$ cat config.mk
export PLATFORM = asap7
export DESIGN_NAME = lvds_win_timer
export DESIGN_NICKNAME = d
export VERILOG_FILES = /design/src/rtl/lvds_win_timer.sv
export SDC_FILE = /design/constraint.sdc
export NUM_CORES = 1
export LEC_CHECK = 0
export ABC_CLOCK_PERIOD_IN_PS = 330
export BUFFER_PORTS_ARGS = -buffer_cell BUFx2_ASAP7_75t_R
export CAP_MARGIN = 15
export CELL_PAD_IN_SITES_DETAIL_PLACEMENT = 1
export CELL_PAD_IN_SITES_GLOBAL_PLACEMENT = 1
export CORE_ASPECT_RATIO = 1.75
export CORE_MARGIN = 1
export CORE_UTILIZATION = 42
export CORNER = TC
export DETAILED_ROUTE_END_ITERATION = 16
export PLACE_DENSITY = 0.68
export SYNTH_ARGS = -nofsm -noshare
export SYNTH_HDL_FRONTEND = slang
export SYNTH_SLANG_ARGS = --single-unit
$ cat constraint.sdc
# times in ps, capacitances in fF
create_clock -name clk -period 330 [get_ports clk]
set_input_delay 16.5 -clock clk [delete_from_list [all_inputs] [get_ports clk]]
set_output_delay 16.5 -clock clk [all_outputs]
set_load 2 [all_outputs]
$ cat src/rtl/lvds_win_timer.sv
// Free-running window counter 0..WIN_CYC-1; win_last flags the final cycle of each window.
module lvds_win_timer #(
  parameter int unsigned WIN_CYC = 250_000_000
) (
  input  logic clk,
  input  logic rst,
  output logic win_last
);

  localparam int unsigned CW = (WIN_CYC > 2) ? $clog2(WIN_CYC) : 1;

  logic [CW-1:0] cnt_q, cnt_d;

  always_comb begin
    win_last = (cnt_q == CW'(WIN_CYC - 1));
    cnt_d    = win_last ? '0 : cnt_q + CW'(1);
  end

  always_ff @(posedge clk) begin
    if (rst) cnt_q <= '0;
    else     cnt_q <= cnt_d;
  end

endmodule

**Word level (Yosys, flattened, before mapping)**

Index checks and enable logic that the tools add are counted.

- Equality and inequality tests: 1
- $add $sub $neg: 1
- Reduce and logical (&&, ||, !) cells: 1

Operators with widths:

| kind | number |
|---|---|
| $add A28 B1 Y28 const B | 1 |
| $eq A28 B28 Y1 const B | 1 |
| $reduce_or A2 Y1 | 1 |

- Output and inout port bits: 1
- Logic and storage cells: 4
- Input port bits: 2
- Register bits after elaboration: 28

**Depth between registers and ports, before layout**

Gate-level depths: netlist of run 1.

- Depth in word-level cells: 2
- Mapped depth: 6
- Gate-level depth less buffers: 5

**Worst setup path before layout of run 1**

OpenSTA, ideal clock, no wires.

- Path type: register to register
- Start point: register cnt_q[0]
- End point: register cnt_q[22]
- Data arrival time: 268.8 ps
- Slack: 44.3 ps
- Stages on the path, launching flop included: 6
- Period minus slack after synthesis: 285.7 ps
- Cells stage by stage: DFFHQNx1 -> OR5x2 -> OR3x2 -> OR4x1 -> XOR2x2 -> AND2x2

- Longest elaborated chain between the ends: 2

RTL lines:

| item | RTL line | text |
|---|---|---|
| from (decl) | 12 | `logic [CW-1:0] cnt_q, cnt_d;` |
| from (signal assigned) | 21 | `else cnt_q <= cnt_d;` |
| parallel branches: the longest is 2 deep, another holds $add A28 B1 Y28 | - |  |

Several ways; the timed one is not identified.
A chain may end at the register's enable or synchronous reset.

**Worst setup path in the final report of run 1**

- Start point: register cnt_q[3]
- End point: register cnt_q[17]

The elaborated chain is that of the path after synthesis.

==> results.py, run 1 <==
metrics = {
    "timing": {
        "rsz0062_at_grt": "no",
        "max_freq_mhz": 3260,
        "holdWs_ps": 3.41,
        "fin_crit_ps": 307,
        "setup_viol": 0,
        "relSlewSlack": 0.735,
        "hold_viol_final": 0,
        "tightest_slew_ps": 85.0,
        "fin_crit_sh": 0.931,
        "final_max_slew_viol_count": 0,
        "tns_ps": 0,
        "finalClockSkew_ps": 5.48,
    },
    "clock_network": {
        "ctsRootBufferMaster": "BUFx2",
        "worstSkewPairLatency_ps": 52,
        "clock_sinks": 28,
        "path_clk_slew_ps": 46,
        "cts_made_buffers": 3,
        "cts_resized": 0,
        "cts_buffer_depth": 2,
        "cts_tree": "done",
        "cts_hold_buf": 0,
        "post_cts.repair.setup_buffers": 0,
        "h-tree-depth": 1,
    },
    "place": {
        "dp_hpwl_um": 252,
        "place.gp.congestion": 0.482,
        "place_inst": 202,
        "numPortBuffers": 2,
    },
    "worst_setup_path": {
        "reg2reg_depth": 5,
        "reg2reg_from": "cnt_q[3]",
        "endpoint_kind": "register",
        "crit_required_ps": 373,
        "crit_fanout": 7,
        "rr_endpoint": "cnt_q[17]",
        "worstPathArrival_ps": 350,
        "r2r_slack_ps": 23,
        "startpoint_type": "register",
        "worstSetupPathType": "reg -> reg",
    },
    "layout": {
        "largest_register": "cnt_q",
        "layout-drive-gt1-share": 0.326,
        "fillers": 297,
        "area_delta_synth_final_pct": 13.8,
        "final_common_cell": "DFFHQNx1",
        "top_regs": "cnt_q x28",
        "nets": 145,
        "layout_common_cells": "DFFHQNx1, AND3x1, NAND2x1, OR2x2, OR3x1",
        "largest_reg_flops": 28,
        "antenna_cells": 0,
        "final_cells": 205,
    },
    "floorplan": {
        "die_h_um": 10.8,
        "rows": 32,
        "dieArea_sq_um": 75.4,
        "pin_count": 3,
        "start_util": 0.429,
        "fp.coreArea_sq_um": 42.9,
        "chipWidth_um": 7.01,
    },
    "logic_synthesis": {
        "synth.avg_cell_area_sq_um": 0.140,
        "yosysSeqAreaShare": 0.443,
        "syn-cell-area_sq_um": 18.4,
        "postSynthRegisterBits": 28,
        "synth_cell_types": 25,
        "synth_warnings": 1,
        "syn_inst": 132,
        "synth_nets": 134,
    },
    "grt": {
        "grt_max_degree": 15,
        "grt_pass1_vias": 1230,
        "grt_pass1_wl_um": 542,
        "grt_usage": 0.0570,
        "grt_overflow": 0,
    },
    "min_path": {
        "hold_end": "cnt_q[12]",
        "hold_depth": 3,
        "hold_start": "rst",
        "hp-class": "in -> reg",
    },
    "power": {
        "p_leak_nw": 18.5,
        "peakVddDrop_mv": 2.59,
        "p_int_mw": 0.113,
        "power_mw": 0.145,
        "pwr-share-comb": 0.042,
        "power_switching_mw": 0.0321,
        "power.density_nw_per_um2": 6930,
        "clkPwrFrac": 0.262,
        "swShare": 0.221,
        "seq_power_share": 0.696,
    },
    "routing": {
        "via_count": 1149,
        "dr.pass1.iters": 2,
        "wire_per_inst_um": 1.56,
        "first_iter_violations": 21,
        "drc_errors": 0,
        "wl_um": 319,
        "viasPerCell": 5.60,
        "drtAntennaViolNets": 0,
    },
    "job": {
        "drv_cap": 0,
    },
    "outcome": {
        "outcome": "finished clean",
    },
}
how the worst max path moves through the flow:
stage / start / to / slack [ps]
after global placement: cnt_q[2] / cnt_q[17] / 28
after floorplan: cnt_q[0] / cnt_q[22] / 44
after global routing: cnt_q[2] / cnt_q[27] / 16
final: cnt_q[3] / cnt_q[17] / 23
after detailed placement: cnt_q[2] / cnt_q[17] / 24
after CTS: cnt_q[3] / cnt_q[17] / 22
metal layers:
layer  wire, um  share of wire  global-route usage  up-vias
M7            0              0                   0        -
M6            0              0                   0        0
M5            6          0.019              0.0201        0
M4            6          0.019             0.00990        5
M3          190           0.60               0.137       14
M2          115           0.36               0.105      647
M1            -              -                   -      483
power groups by stage:
stage                     clock network, mW  registers (mW)  logic (mW)
after floorplan                           0           0.106     0.00376
after global placement                    0           0.106     0.00605
after detailed placement                  0           0.106     0.00612
after CTS                            0.0392           0.101     0.00616
after global routing                 0.0416           0.101     0.00641
final                                0.0381           0.101     0.00608
final cells by class:
| cell class | instances | area (sq um) | share of cell area |
|---|---|---|---|
| Timing Repair Buffer | 9 | 0.758 | 0.0362 |
| Clock buffer | 3 | 0.219 | 0.0104 |
| Multi-Input combinational cell | 97 | 9.78 | 0.467 |
| Tap cell | 64 | 1.87 | 0.0890 |
| Sequential cell | 28 | 8.16 | 0.389 |
| Inverter | 4 | 0.175 | 0.00834 |
cell usage after synthesis (all sizes together):
| cell type | n | area (sq um) |
|---|---|---|
| DFFHQN | 28 | 8.16 |
| AND3 | 19 | 1.71 |
| NAND2 | 13 | 1.14 |
| OR2 | 11 | 1.05 |
| OR3 | 11 | 0.977 |
| AND2 | 9 | 0.846 |
| OAI21 | 8 | 0.933 |
| OR4 | 8 | 0.816 |
| XOR2 | 5 | 0.802 |
| INV | 4 | 0.175 |
| BUF | 3 | 0.306 |
| OA211 | 3 | 0.350 |
| OR5 | 3 | 0.379 |
| AND4 | 2 | 0.204 |
| NOR2 | 2 | 0.175 |
| AND5 | 1 | 0.117 |
| AOI21 | 1 | 0.117 |
| XNOR2 | 1 | 0.175 |
kinds of logic after synthesis:
| family | synth area share |
|---|---|
| compound gates | 0.0759 |
| buf+inv | 0.0261 |
| flops | 0.443 |
| xor+xnor | 0.0530 |
| simple gates | 0.402 |
through the flow:
stage | utilization | setup slack, ps | cell area [sq um]
floorplan | - | 44.3 | 18.4
global placement | 0.483 | 28.1 | 20.7
detailed placement | 0.483 | 23.6 | 20.7
CTS | 0.488 | 22.4 | 21.0
global route | 0.488 | 16.2 | 21.0
finish | 0.488 | 22.9 | 21.0
critical path, cell delays in order (launching register included):
cell and delay [ps]:
DFFHQNx1 66, OR5x2 71, OR3x2 50, OR3x1 49, XOR2x2 42, AND2x2 19
Power figures use the tool's default switching activity.
==> run 2: changes to the inputs <==
--- a/config.mk
+++ b/config.mk
@@ -15,6 +15,7 @@
 export CORE_UTILIZATION = 42
 export CORNER = TC
 export DETAILED_ROUTE_END_ITERATION = 16
+export MAX_ROUTING_LAYER = M5
 export PLACE_DENSITY = 0.68
 export SYNTH_ARGS = -nofsm -noshare
 export SYNTH_HDL_FRONTEND = slang
==> run 2 against run 1 <==
  * Hold slack lost 1.4 ps
  * Clock skew shrank 0.14 ps
  * Clock power is essentially flat
  * Clock-buffer cell count is the same
  * Setup slack lost 1.8 ps
  * Sequential cell count is the same
  * Non-clock buffer count is the same
  * Cell area is the same
  * Critical path type unchanged
  * Highest routed layer unchanged
==> results.py, run 2 (synthesis results as in run 1) <==
metrics = {
    "routing": {
        "via_count": 1135,
        "wl_um": 325,
        "drtAntennaViolNets": 0,
        "first_iter_violations": 23,
        "drc_errors": 0,
        "dr.pass1.iters": 2,
        "viasPerCell": 5.54,
        "wire_per_inst_um": 1.59,
    },
    "worst_setup_path": {
        "crit_fanout": 7,
        "reg2reg_depth": 6,
        "endpoint_kind": "register",
        "worstSetupPathType": "reg -> reg",
        "worstPathArrival_ps": 349,
        "startpoint_type": "register",
        "crit_required_ps": 370,
    },
    "place": {
        "dp_hpwl_um": 254,
        "place.gp.congestion": 0.517,
        "placedInstanceArea_sq_um": 20.7,
        "numPortBuffers": 2,
        "place_inst": 202,
    },
    "timing": {
        "rsz0062_at_grt": "no",
        "tightest_slew_ps": 82.2,
        "fin_crit_sh": 0.936,
        "tns_ps": 0,
        "fin_crit_ps": 309,
        "relSlewSlack": 0.743,
        "max_freq_mhz": 3240,
        "setup_viol": 0,
        "final_max_slew_viol_count": 0,
        "hold_viol_final": 0,
        "finalClockSkew_ps": 5.34,
    },
    "clock_network": {
        "clock_sinks": 28,
        "worstSkewPairLatency_ps": 52,
        "ctsRootBufferMaster": "BUFx2",
        "cts_buffer_depth": 2,
        "cts_hold_buf": 0,
        "post_cts.repair.setup_buffers": 0,
        "path_clk_slew_ps": 45,
        "cts_resized": 0,
        "cts_tree": "done",
        "cts_made_buffers": 3,
        "h-tree-depth": 1,
    },
    "min_path": {
        "hold_depth": 3,
        "hp-class": "in -> reg",
    },
    "layout": {
        "layout-drive-gt1-share": 0.326,
        "antenna_cells": 0,
        "largest_register": "cnt_q",
        "largest_reg_flops": 28,
        "layout_common_cells": "DFFHQNx1, AND3x1, NAND2x1, OR2x2, OR3x1",
        "nets": 145,
        "post-route-cell-area_sq_um": 21.0,
        "final_cells": 205,
        "final_common_cell": "DFFHQNx1",
        "area_delta_synth_final_pct": 13.8,
        "top_regs": "cnt_q x28",
    },
    "floorplan": {
        "rows": 32,
        "chipWidth_um": 7.01,
        "die_h_um": 10.8,
        "dieArea_sq_um": 75.4,
        "start_util": 0.429,
        "pin_count": 3,
        "fp.coreArea_sq_um": 42.9,
    },
    "power": {
        "power.density_nw_per_um2": 6930,
        "peakVddDrop_mv": 2.71,
        "p_leak_nw": 18.5,
    },
    "grt": {
        "grt_max_degree": 15,
        "grt_pass1_wl_um": 547,
        "grt_overflow": 0,
        "grt_pass1_vias": 1272,
        "grt_usage": 0.0748,
    },
    "job": {
        "drv_cap": 0,
    },
    "outcome": {
        "outcome": "finished clean",
    },
}
run 2: worst paths after layout:
kind	slack [ps]	to	from
max	21	cnt_q[16]	cnt_q[2]
min	2	cnt_q[12]	rst
max reg2reg	21	cnt_q[16]	cnt_q[2]
min reg2reg	64	cnt_q[6]	cnt_q[6]
run 2: routing by layer:
| metal | GRT usage | routed length (um) |
|---|---|---|
| M2 | 0.102 | 116 |
| M3 | 0.142 | 195 |
| M4 | 0.00990 | 6 |
| M5 | 0.0201 | 6 |
| M6 | - | 0 |
| M7 | - | 0 |
run 2: worst max-delay path: stages, from the launching register on:
cell and delay [ps]:
DFFHQNx1 68, OR5x2 70, OR3x2 49, BUFx3 30, OR3x1 36, NAND2x1 14, AND3x2 29
run 2: area by class of cell:
cell class                 count  area, sq um
fill                         286         22.0
tap                           64         1.87
inverter                       4        0.175
multi-input combinational     97         9.78
clock buffer                   3        0.219
timing repair buffer           9        0.758
sequential                    28         8.16
run 2: per-stage QoR:
stage	setup slack, ps	util	power, mW	hold slack [ps]
finish	21.1	0.488	0.145	2.03
global route	13.5	0.488	0.149	2.33
CTS	21.7	0.488	0.146	1.26
detailed placement	24.4	0.483	0.112	65.0
global placement	28.1	0.483	0.112	64.7
floorplan	44.3	-	0.110	39.3
run 2: where the power goes:
part | switching, mW | internal (mW) | leakage [nW]
registers | 0.000549 | 0.100 | 6.14
clock network | 0.0285 | 0.00958 | 0.205
logic | 0.00303 | 0.00306 | 12.2
==> run 3: changes to the inputs <==
--- a/config.mk
+++ b/config.mk
@@ -8,15 +8,15 @@
 export ABC_CLOCK_PERIOD_IN_PS = 330
 export BUFFER_PORTS_ARGS = -buffer_cell BUFx2_ASAP7_75t_R
 export CAP_MARGIN = 15
-export CELL_PAD_IN_SITES_DETAIL_PLACEMENT = 1
-export CELL_PAD_IN_SITES_GLOBAL_PLACEMENT = 1
+export CELL_PAD_IN_SITES_DETAIL_PLACEMENT = 0
+export CELL_PAD_IN_SITES_GLOBAL_PLACEMENT = 2
 export CORE_ASPECT_RATIO = 1.75
 export CORE_MARGIN = 1
 export CORE_UTILIZATION = 42
 export CORNER = TC
 export DETAILED_ROUTE_END_ITERATION = 16
 export MAX_ROUTING_LAYER = M5
-export PLACE_DENSITY = 0.68
+export PLACE_DENSITY = 0.78
 export SYNTH_ARGS = -nofsm -noshare
 export SYNTH_HDL_FRONTEND = slang
 export SYNTH_SLANG_ARGS = --single-unit
==> run 3 against run 2 <==
  * Sequential cell count is the same
  * First-iteration DRC count grew 8.7%
  * Clock skew shrank 0.12 ps
  * Die area is the same
  * Highest routed layer unchanged
==> results.py, run 3 (synthesis results as in run 1) <==
metrics = {
    "worst_setup_path": {
        "worstSetupPathType": "reg -> reg",
        "crit_fanout": 8,
        "worstPathArrival_ps": 357,
        "startpoint_type": "register",
        "crit_required_ps": 376,
        "endpoint_kind": "register",
    },
    "place": {
        "dp_hpwl_um": 228,
        "numPortBuffers": 2,
        "place.gp.congestion": 0.515,
        "place_inst": 199,
        "placedInstanceArea_sq_um": 20.5,
    },
    "floorplan": {
        "start_util": 0.429,
        "rows": 32,
        "die_h_um": 10.8,
        "dieArea_sq_um": 75.4,
        "chipWidth_um": 7.01,
        "pin_count": 3,
        "fp.coreArea_sq_um": 42.9,
    },
    "grt": {
        "grt_pass1_wl_um": 509,
        "grt_max_degree": 16,
        "grt_usage": 0.0683,
        "grt_pass1_vias": 1137,
        "grt_overflow": 0,
    },
    "timing": {
        "tns_ps": 0,
        "hold_viol_final": 0,
        "relSlewSlack": 0.680,
        "fin_crit_sh": 0.943,
        "rsz0062_at_grt": "no",
        "tightest_slew_ps": 102,
        "final_max_slew_viol_count": 0,
        "fin_crit_ps": 311,
        "setup_viol": 0,
        "max_freq_mhz": 3210,
        "finalClockSkew_ps": 5.23,
    },
    "min_path": {
        "hp-class": "in -> reg",
    },
    "layout": {
        "area_delta_synth_final_pct": 13.3,
        "register_area_sq_um": 8.16,
        "fillers": 247,
        "multi_input_area_sq_um": 9.78,
        "final_common_cell": "DFFHQNx1",
        "top_regs": "cnt_q x28",
        "largest_register": "cnt_q",
        "layout-drive-gt1-share": 0.317,
        "final_cells": 203,
        "post-route-cell-area_sq_um": 20.9,
        "layout_common_cells": "DFFHQNx1, AND3x1, NAND2x1, OR2x2, OR3x1",
        "nets": 142,
        "largest_reg_flops": 28,
        "antenna_cells": 0,
    },
    "outcome": {
        "outcome": "finished clean",
    },
    "job": {
        "drv_cap": 0,
    },
    "clock_network": {
        "worstSkewPairLatency_ps": 52,
        "cts_tree": "done",
        "ctsRootBufferMaster": "BUFx2",
        "cts_made_buffers": 3,
        "cts_resized": 0,
        "cts_hold_buf": 0,
        "path_clk_slew_ps": 47,
        "h-tree-depth": 1,
        "cts_buffer_depth": 2,
        "clock_sinks": 28,
        "post_cts.repair.setup_buffers": 0,
    },
    "routing": {
        "drtAntennaViolNets": 0,
        "via_count": 1125,
        "drc_errors": 0,
        "wl_um": 294,
        "wire_per_inst_um": 1.45,
        "dr.pass1.iters": 2,
        "viasPerCell": 5.54,
        "first_iter_violations": 25,
    },
    "power": {
        "power.density_nw_per_um2": 7260,
        "p_leak_nw": 18.3,
        "peakVddDrop_mv": 2.58,
    },
}
## run 3: cell types whose count changed in the layout (fill, tap and decap cells not counted), sizes merged
cell / previous run / this run
BUF: 12 / 10
## run 3: stage by stage
step / hold slack [ps] / util / power [mW] / worst slack (ps)
final: 5.74 / 0.486 / 0.152 / 18.8
after CTS: 5.41 / 0.486 / 0.153 / 19.4
after floorplan: 39.3 / - / 0.110 / 44.3
after detailed placement: 63.9 / 0.479 / 0.111 / 18.9
after global routing: 6.01 / 0.486 / 0.156 / 8.67
after global placement: 64.8 / 0.479 / 0.111 / 21.9
## run 3: routing by layer
metal  wire (um)  part of all wire  GRT usage
M7             0                 0          -
M6             0                 0          -
M5             3             0.010     0.0134
M2           109              0.37     0.0979
M3           170              0.58      0.127
M4            10             0.034     0.0121
## run 3: final timing paths
path / from / slack, ps / end / cells after the start
setup reg to reg: cnt_q[0] / 19 / cnt_q[17] / 5
setup / recovery: cnt_q[0] / 19 / cnt_q[17] / 5
hold / removal: rst / 6 / cnt_q[26] / 3
hold reg to reg: cnt_q[6] / 63 / cnt_q[6] / 2
## run 3: where the power goes
group / total, mW / leakage [nW] / internal, mW / switching, mW
clock: 0.0450 / 0.341 / 0.0150 / 0.0300
combinational: 0.00532 / 11.8 / 0.00273 / 0.00258
sequential: 0.101 / 6.14 / 0.100 / 0.000830
## run 3: critical path, cell delays in order (launching register included)
cell and delay [ps]:
DFFHQNx1 75, OR5x2 67, OR3x2 52, OR3x1 49, XOR2x2 41, AND2x2 19
## run 3: final cells by class
type / instances / area share
inverters: 4 / 0.00838
repair buffers: 6 / 0.0265
multi-input cells: 97 / 0.469
well taps: 64 / 0.0894
clock buffers: 4 / 0.0161
flip-flops and latches: 28 / 0.391
